--- src/rtl/neuron_mac_pkg.sv ---
// Shared constants and FSM encoding for the neuron pre-activation MAC stage.
package neuron_mac_pkg;

    localparam int WIDTH_D = 32;
    localparam int FL_D    = 24;
    localparam int GUARD_D = 8;

    localparam logic [31:0] ONE     = 32'h0100_0000;
    localparam logic [31:0] SAT_MAX = 32'h7FFF_FFFF;
    localparam logic [31:0] SAT_MIN = 32'h8000_0000;

    typedef enum logic [1:0] {
        ST_IDLE,
        ST_ACC,
        ST_FLUSH,
        ST_FINISH
    } state_t;

endpackage

--- src/rtl/neuron_mac_if.sv ---
// Control/operand/result bundle between the layer controller and one neuron MAC.
interface neuron_mac_if
    import neuron_mac_pkg::*;
#(
    parameter int WIDTH = WIDTH_D
);
    logic             start;
    logic [WIDTH-1:0] bias;
    logic             in_valid;
    logic [WIDTH-1:0] x;
    logic [WIDTH-1:0] w;
    logic             busy;
    logic             out_valid;
    logic [WIDTH-1:0] y;

    modport master (
        output start, bias, in_valid, x, w,
        input  busy, out_valid, y
    );

    modport slave (
        input  start, bias, in_valid, x, w,
        output busy, out_valid, y
    );
endinterface

--- src/rtl/neuron_mac_fx_mul.sv ---
// Registered signed fixed-point multiply: product floored by FL fractional bits.
module fx_mul
    import neuron_mac_pkg::*;
#(
    parameter int WIDTH = WIDTH_D,
    parameter int FL    = FL_D
) (
    input  logic                    clk,
    input  logic                    rst,
    input  logic                    en,
    input  logic                    load,
    input  logic                    clr,
    input  logic [WIDTH-1:0]        a,
    input  logic [WIDTH-1:0]        b,
    output logic [2*WIDTH-FL-1:0]   p
);
    localparam int PW = 2 * WIDTH - FL;

    logic signed [2*WIDTH-1:0] ax;
    logic signed [2*WIDTH-1:0] bx;

    assign ax = {{WIDTH{a[WIDTH-1]}}, a};
    assign bx = {{WIDTH{b[WIDTH-1]}}, b};

    // Arithmetic shift floors toward minus infinity; upper bits are pure sign copies.
    always_ff @(posedge clk or posedge rst) begin
        if (rst) begin
            p <= '0;
        end else if (en) begin
            if (clr)
                p <= '0;
            else if (load)
                p <= PW'((ax * bx) >>> FL);
        end
    end
endmodule

--- src/rtl/neuron_mac.sv ---
// Serial MAC computing y = sat(bias + sum x[i]*w[i]) over N_INPUTS Q8.24 operand pairs.
module neuron_mac
    import neuron_mac_pkg::*;
#(
    parameter int WIDTH    = WIDTH_D,
    parameter int FL       = FL_D,
    parameter int N_INPUTS = 4,
    parameter int GUARD    = GUARD_D
) (
    input  logic         clk,
    input  logic         rst,
    input  logic         en,
    neuron_mac_if.slave  bus
);
    localparam int PW    = 2 * WIDTH - FL;
    localparam int ACC_W = PW + GUARD;
    localparam int CNT_W = (N_INPUTS > 1) ? $clog2(N_INPUTS) : 1;

    state_t state;
    state_t state_nxt;

    logic             accept;
    logic             start_ok;
    logic             busy;
    logic             last;
    logic [CNT_W-1:0] cnt;
    logic [PW-1:0]    prod;
    logic             prod_valid;
    logic [ACC_W-1:0] acc;
    logic [WIDTH-1:0] bias_q;
    logic [WIDTH-1:0] y;
    logic             out_valid;
    logic [ACC_W:0]   sum;
    logic             fits;
    logic [WIDTH-1:0] sat_y;

    assign last = (cnt == CNT_W'(N_INPUTS - 1));

    always_ff @(posedge clk or posedge rst) begin
        if (rst)
            state <= ST_IDLE;
        else if (en)
            state <= state_nxt;
    end

    always_comb begin
        state_nxt = state;
        accept    = 1'b0;
        start_ok  = 1'b0;
        busy      = 1'b1;
        case (state)
            ST_IDLE: begin
                busy = 1'b0;
                if (bus.start) begin
                    start_ok  = 1'b1;
                    state_nxt = ST_ACC;
                end
            end
            ST_ACC: begin
                if (bus.in_valid) begin
                    accept = 1'b1;
                    if (last)
                        state_nxt = ST_FLUSH;
                end
            end
            ST_FLUSH:  state_nxt = ST_FINISH;
            ST_FINISH: state_nxt = ST_IDLE;
            default:   state_nxt = ST_IDLE;
        endcase
    end

    fx_mul #(
        .WIDTH (WIDTH),
        .FL    (FL)
    ) u_mul (
        .clk  (clk),
        .rst  (rst),
        .en   (en),
        .load (accept),
        .clr  (start_ok),
        .a    (bus.x),
        .b    (bus.w),
        .p    (prod)
    );

    // One extra bit so bias can never wrap the sum before the range check.
    assign sum  = {acc[ACC_W-1], acc} + {{(ACC_W + 1 - WIDTH){bias_q[WIDTH-1]}}, bias_q};
    assign fits = (sum[ACC_W:WIDTH-1] == '0) || (sum[ACC_W:WIDTH-1] == '1);

    always_comb begin
        sat_y = sum[WIDTH-1:0];
        if (!fits)
            sat_y = sum[ACC_W] ? {1'b1, {(WIDTH - 1){1'b0}}} : {1'b0, {(WIDTH - 1){1'b1}}};
    end

    // The product register lags acceptance by one cycle, so the add is keyed on prod_valid.
    always_ff @(posedge clk or posedge rst) begin
        if (rst) begin
            acc        <= '0;
            cnt        <= '0;
            bias_q     <= '0;
            prod_valid <= 1'b0;
            out_valid  <= 1'b0;
            y          <= '0;
        end else if (en) begin
            out_valid  <= (state == ST_FINISH);
            prod_valid <= accept;
            if (start_ok) begin
                acc    <= '0;
                cnt    <= '0;
                bias_q <= bus.bias;
            end else begin
                if (prod_valid)
                    acc <= acc + {{GUARD{prod[PW-1]}}, prod};
                if (accept)
                    cnt <= last ? '0 : cnt + 1'b1;
            end
            if (state == ST_FINISH)
                y <= sat_y;
        end
    end

    assign bus.busy      = busy;
    assign bus.out_valid = out_valid;
    assign bus.y         = y;
endmodule

--- src/flat_wrapper.sv ---
// flat-port wrapper written by rule: the top's interface ports become plain ports
module neuron_mac_flat import neuron_mac_pkg::*;
#(
    parameter int WIDTH    = WIDTH_D,
    parameter int FL       = FL_D,
    parameter int N_INPUTS = 4,
    parameter int GUARD    = GUARD_D
)
  (clk, rst, en, bus_start, bus_bias, bus_in_valid, bus_x, bus_w, bus_busy, bus_out_valid, bus_y);
  neuron_mac_if #(.WIDTH(WIDTH)) bus_i ();
  input  logic clk;
  input  logic rst;
  input  logic en;
  input wire logic [$bits(bus_i.start)-1:0] bus_start;
  input wire logic [$bits(bus_i.bias)-1:0] bus_bias;
  input wire logic [$bits(bus_i.in_valid)-1:0] bus_in_valid;
  input wire logic [$bits(bus_i.x)-1:0] bus_x;
  input wire logic [$bits(bus_i.w)-1:0] bus_w;
  output wire logic [$bits(bus_i.busy)-1:0] bus_busy;
  output wire logic [$bits(bus_i.out_valid)-1:0] bus_out_valid;
  output wire logic [$bits(bus_i.y)-1:0] bus_y;
  assign bus_i.start = bus_start;
  assign bus_i.bias = bus_bias;
  assign bus_i.in_valid = bus_in_valid;
  assign bus_i.x = bus_x;
  assign bus_i.w = bus_w;
  assign bus_busy = bus_i.busy;
  assign bus_out_valid = bus_i.out_valid;
  assign bus_y = bus_i.y;
  neuron_mac #(.WIDTH(WIDTH), .FL(FL), .N_INPUTS(N_INPUTS), .GUARD(GUARD)) u_core (.clk(clk), .rst(rst), .en(en), .bus(bus_i));
endmodule
--- config.mk ---
export PLATFORM = ihp-sg13g2
export DESIGN_NAME = neuron_mac_flat
export DESIGN_NICKNAME = d
export VERILOG_FILES = /design/src/rtl/neuron_mac_pkg.sv /design/src/rtl/neuron_mac_if.sv /design/src/rtl/neuron_mac_fx_mul.sv /design/src/rtl/neuron_mac.sv /design/src/flat_wrapper.sv
export SDC_FILE = /design/constraint.sdc
export NUM_CORES = 2
export LEC_CHECK = 0
export CAP_MARGIN = 5
export CORE_MARGIN = 22
export CORE_UTILIZATION = 40
export CTS_CLUSTER_DIAMETER = 80
export DETAILED_ROUTE_END_ITERATION = 6
export DONT_BUFFER_PORTS = 1
export GPL_ROUTABILITY_DRIVEN = 0
export RECOVER_POWER = 100
export SLEW_MARGIN = 20
export SYNTH_ARGS = -nofsm -noshare
export SYNTH_HDL_FRONTEND = slang
export SYNTH_SLANG_ARGS = --single-unit
export TNS_END_PERCENT = 100
--- constraint.sdc ---
create_clock -name clk -period 5.5 [get_ports clk]
set_clock_uncertainty 0.05 [all_clocks]
set_input_delay 1.1 -clock clk [delete_from_list [all_inputs] [get_ports clk]]
set_output_delay 1.1 -clock clk [all_outputs]
set_load 0.01 [all_outputs]
# ---- Yosys cells after proc, flatten, opt, wreduce, memory -nomap -nowiden
# Cells that the tools add are included.
dict set report word_totals {
  inputBits 101
  output_inout_bits 34
  register_bits 158
  wordCells 48
}
dict set report classes {
  multipliers 1
  add_sub_neg 3
  n_reduce_logical 10
  n_mux 18
  eq_ne 8
}
# operator count
set op_table {}
lappend op_table {{two-way mux 48 bit} 2}
lappend op_table {{two-way mux 40 bit} 2}
lappend op_table {{multiplier 32 x 32 -> 64 bit} 1}
lappend op_table {{two-way mux 32 bit} 2}
lappend op_table {{adder 48 x 32 -> 49 bit} 1}
lappend op_table {{adder 48 bit} 1}
lappend op_table {{== test 18 bit (second input constant)} 1}
lappend op_table {{logical NOT 18 bit} 1}
lappend op_table {{two-way mux 2 bit} 6}
lappend op_table {{one-hot mux 2 bit (4 select lines)} 1}
lappend op_table {{AND reduction 2 bit} 4}
lappend op_table {{== test 2 bit (second input constant)} 3}
lappend op_table {{two-way mux 1 bit} 5}
lappend op_table {{inequality test 2 bit (second input constant)} 2}
lappend op_table {{AND reduction 4 bit} 1}
lappend op_table {{nonzero test 2 bit} 2}
lappend op_table {{adder 2 x 1 -> 2 bit (second input constant)} 1}
lappend op_table {{== test 2 x 1 -> 1 bit (second input constant)} 1}
lappend op_table {{logical NOT 2 bit} 1}
lappend op_table {{inequality test 2 x 1 -> 1 bit (second input constant)} 1}
lappend op_table {{logical OR 1 bit} 1}

# ---- Depth between registers and ports, before layout
dict set report depth {
  word_depth 4
  mapped_depth 44
  depth_no_buf 30
}

# ---- Hierarchy
# A second synthesis with hierarchy kept.
dict set report hier_totals {
  hier_cells 11123
  hier_area_um2 122115.4
}
# mod area_each_um2 cells_per_inst seq_area_each_um2 n_inst
set by_module_without_submodules {}
lappend by_module_without_submodules {fx_mul 101412.9 9504 1959.6 1}
lappend by_module_without_submodules {neuron_mac 20702.5 1619 5780.7 1}

# ---- Worst setup path before layout
# Ideal clock, no wire load.
dict set report synth_path {
  path_type {in2reg}
  startpoint {in bus_x[2]}
  endpoint {reg u_core.u_mul.p[38]}
  required_time_ps 5324
  n_path_buf 13
  arrival_time_ps 5343
  setup_ps 126
  setup_slack_ps -19
  stages 43
  cell_sequence {buf_4 -> buf_8 -> buf_8 -> buf_16 -> buf_8 -> buf_8 -> buf_4 -> xnor2_1 -> nand4_1 -> buf_2 -> and2_1 -> o21ai_1 -> nand4_1 -> xnor2_1 -> nor2b_1 -> nor2_1 -> o21ai_1 -> buf_2 -> [... 7 more ...] -> buf_2 -> nor2_1 -> buf_4 -> or4_1 -> and2_1 -> a221oi_1 -> nand2_1 -> a21o_1 -> a221oi_1 -> buf_4 -> nor4_2 -> o21ai_1 -> a221oi_1 -> o21ai_1 -> nor2_2 -> o21ai_1 -> xor2_1 -> o21ai_1}
}
dict set report synth_between {
  elab_chain_cells 3
}
# item line
set synth_rtl {}
lappend synth_rtl {{start: declaration} flat_wrapper.sv:17} ;# input wire logic [$bits(bus_i.x)-1:0] bus_x;
lappend synth_rtl {{multiplier 32 x 32 -> 64 bit} neuron_mac_fx_mul.sv:33} ;# p <= PW'((ax * bx) >>> FL);
lappend synth_rtl {{two-way mux 40 bit} neuron_mac_fx_mul.sv:32} ;# else if (load)
lappend synth_rtl {{two-way mux 40 bit} neuron_mac_fx_mul.sv:30} ;# if (clr)
lappend synth_rtl {{end signal: assignment} neuron_mac_fx_mul.sv:33}
lappend synth_rtl {{end: declaration} neuron_mac_fx_mul.sv:15} ;# output logic [2*WIDTH-FL-1:0] p
# No other way between the ends. The select of a mux whose other input is x is not followed.
# A chain may end at the register's enable or synchronous reset.

# ---- Worst setup path in the final report
dict set report layout_path {
  startpoint {in bus_x[12]}
  endpoint {reg u_core.u_mul.p[13]}
}
# Same word-level chain as after synthesis.

==> impl_metrics.csv <==
group,metric,value,unit
logic_synthesis,synthesis.area_per_instance,10.9,um^2
floorplanning,die_area,345000,um^2
outcome,failed_checks,"fanout limit, setup timing",
floorplanning,ios,135,
setup_path,worstPathArrival,5.72,ns
floorplanning,design.core.area,293000,um^2
layout,regArea,7740,um^2
sta,timing.final.setup_violations,10,
logic_synthesis,ys_types,37,
routing,postRouteWirelength,290000,um
logic_synthesis,synthDominantAreaCellType,"xnor2_1",
setup_path,worstSetupPathType,"in -> reg",
grt,grt.busiest_layer,"Metal2",
floorplanning,num_tap_cells,0,
routing,iteration_0_drc_count_of_the_detailed_router,4923,
setup_path,r2r_start,"u_core.acc[1]$_DFFE_PP0P_",
sta,rsz0062_at_grt,"yes",
cts,cts.htree.levels,5,
layout,finalNetCount,12000,
sta,period_minus_slack,5.61,ns
setup_path,crit_path_top_delay_cell,"a221oi_1",
layout,area.growth.synth_to_final,5.44,%
setup_path,crit_required,5.61,ns
hold_path,whs_path_depth,2,
routing,drt_pre_antenna_iters,5,
grt,initial_antenna_violation_count,0,
cts,root_buffer,"buf_16",
logic_synthesis,synthDominantCellAreaShare,20.1,%
sta,final-max-slew-violation-count,0,
grt,gr-usage-all-layers,10.4,%
cts,tritoncts,"done",
hold_path,min-delay-start,"u_core.u_mul.p[32]$_DFFE_PP0P_",
routing,wire_per_inst,24.4,um
cts,cts_buffer_depth,3,
logic_synthesis,mappedNetlistNets,11000,
cts,cts-buffers-inserted,49,
sta,timing.hold.ws,0.230,ns
grt,via_count_of_the_first_global_routing_pass,68000,
layout,fillers,18900,
logic_synthesis,mappedNetlistArea,118000,um^2
cts,clk_latency,0.29,ns
setup_path,ff2ff_setup_slack,0.38,ns
grt,grt_pass1_wl,447000,um
sta,timing.max_slew.rel_slack,77.0,%
logic_synthesis,synthesis.yosys.warnings,1,
routing,num_vias,74200,
routing,viasPerCell,6.23,
logic_synthesis,seq_area_frac_synth,6.56,%
cts,clock_sink_count,158,
run,cap_viol_max_count,0,
outcome,outcome,"finished with violations",
sta,fanout_violations,1,
routing,drc,0,
floorplanning,placementRows,143,
sta,timing.final.hold_violations,0,
setup_path,timing.reg2reg.worst_path_depth,34,
grt,grt_start_max_net_pins,96,
routing,drtAntennaViolNets,0,
sta,fmaxAchievable,0.178,GHz
placed_design,detailed_place_hpwl,220000,um
sta,period_share,102,%
grt,metal2_usage,25.3,%
setup_path,cp_slowest_stage_delay,0.21,ns
logic_synthesis,syn_inst,10900,
layout,antenna_cells_inserted,0,
placed_design,buffer_ports.inserted,0,
sta,worst_slew_pin_slew,0.577,ns
cts,cts.clk_slew.worst_paths,0.02,ns
setup_path,regToRegEndpoint,"u_core.bus.y[21]$_DFFE_PP0P_",
logic_synthesis,ys_top_cells_by_area,"xnor2_1 20%, nand2_1 11%, o21ai_1 8.2%",
grt,global_route.usage.metal4,0.781,%
hold_path,min-delay-path-class,"reg -> reg",
grt,globalRouteOverflowTotal,0,
floorplanning,floorplan.initialDensity,40.2,%
floorplanning,die_w,587,um
sta,final_critical_path_setup_slack,-0.112,ns
layout,drive_above_1_share,3.01,%
setup_path,worstSetupEndpointType,"flip-flop",
setup_path,critical_path_launch_point_type,"primary input",
hold_path,worst_hold_path.endpoint,"u_core.u_mul.p[32]$_DFFE_PP0P_",
setup_path,path_max_fanout,68,
setup_path,crit_path_frequent_cell,"xnor2_1",
grt,metal3_track_usage_gr,16.5,%
floorplanning,dieHeight,587,um
layout,multi_input_comb_area,94300,um^2
cts,cts_hold_fix_bufs,0,
logic_synthesis,synth.ff_latch_count,158,
-- Yosys cell counts --
| library cell | instances |
|---|---|
| nand2_1 | 1779 |
| xnor2_1 | 1633 |
| o21ai_1 | 1067 |
| buf_1 | 899 |
| nor2_1 | 722 |
| a21oi_1 | 635 |
| xor2_1 | 521 |
| a22oi_1 | 306 |
| a21o_1 | 298 |
| nand4_1 | 280 |
| inv_1 | 270 |
| and2_1 | 266 |
| or2_1 | 258 |
| nand3_1 | 219 |
| nand2b_1 | 214 |
| buf_2 | 207 |
| buf_4 | 159 |
| dfrbpq_1 | 158 |
| nor3_1 | 152 |
| mux2_1 | 139 |
| buf_8 | 134 |
| nor2b_1 | 132 |
| a221oi_1 | 94 |
| or3_1 | 86 |
| and3_1 | 64 |
| nand3b_1 | 45 |
| nor4_1 | 39 |
| and4_1 | 33 |
| buf_16 | 19 |
| or4_1 | 14 |
| nor4_2 | 7 |
| nand2_2 | 6 |
| a21oi_2 | 2 |
| a21o_2 | 1 |
| inv_2 | 1 |
| nor2_2 | 1 |
| nor3_2 | 1 |
-- placed cells by master (no fill, tap or decap), types with 258 or more instances in the layout --
cell type  netlist  routed
buf_1          899    2173
nand2_1       1779    1770
xnor2_1       1633    1633
o21ai_1       1067    1067
nor2_1         722     714
a21oi_1        635     620
xor2_1         521     521
a22oi_1        306     306
a21o_1         298     297
nand4_1        280     280
inv_1          270     271
and2_1         266     265
or2_1          258     258
-- layout make-up --
cell class	count	area share [%]
timing repair buffer	2419	15.0
clock inverter	2	0.00875
inverter	271	1.19
sequential	158	6.22
clock buffer	49	1.79
multi-input combinational	9014	75.8
-- cells by family after synthesis --
family / synth area share [%]
muxes: 2.14
and+or+nand+nor: 30.8
buffers and inverters: 13.7
xor gates and xnor gates: 26.5
DFF: 6.56
AOI/OAI and AO/OA: 20.3
-- sequential cells by signal (all words and copies together) (netlist names) --
signal and count:
u_core.bus.y 32, u_core.bus.out_valid 1, u_core.cnt 2, u_core.acc 48
u_core.prod_valid 1, u_core.u_mul.p 40, u_core.state 2, u_core.bias_q 32
-- worst max-delay path by stage --
stage                   start                             end  slack [ns]  cells after the start
CTS                  bus_x[2]  u_core.u_mul.p[38]$_DFFE_PP0P_       -0.11                     36
global route        bus_x[10]  u_core.u_mul.p[13]$_DFFE_PP0P_       -0.62                     39
global placement     bus_w[5]  u_core.u_mul.p[38]$_DFFE_PP0P_       -0.67                     32
finish              bus_x[12]  u_core.u_mul.p[13]$_DFFE_PP0P_       -0.11                     38
floorplan           bus_w[25]  u_core.u_mul.p[38]$_DFFE_PP0P_        0.01                     41
detailed placement  bus_x[14]  u_core.u_mul.p[38]$_DFFE_PP0P_       -0.72                     35
-- through the flow --
stage | setup slack (ns) | util [%] | cell area [um^2] | setup TNS, ns | std cells
after CTS | -0.113 | 42.3 | 124000 | -0.579 | 11900
after floorplan | 0.00988 | - | 118000 | 0 | 10900
after global routing | -0.619 | 42.4 | 124000 | -11.29 | 11900
after detailed placement | -0.716 | 41.3 | 121000 | -10.22 | 11800
final | -0.112 | 42.4 | 124000 | -0.632 | 11900
after global placement | -0.670 | 41.3 | 121000 | -9.03 | 11800
-- metal layers --
layer   up-vias  wire length [um]
Metal1    37700                 -
Metal5        -               497
Metal4       54             24300
Metal3     3339            124000
Metal2    33100            141000
-- timing repair --
| action | CTS | global route |
|---|---|---|
| gates resized for setup | 38 | 27 |
| setup buffers | 60 | 35 |
| cloned | 0 | 0 |
| endpoints found under the setup margin | 18 | 60 |
| pin swaps | 109 | 79 |
-- critical path: cells and delay by family --
family          cells  cell delay [ns]
xor+xnor            7             1.06
buf+inv             8             0.82
compound gates      9             1.02
simple gates       14             1.67
Power is left out: the tool's default activity adds up to more than one toggle a clock period on the data nets, which glitch-free logic cannot reach.
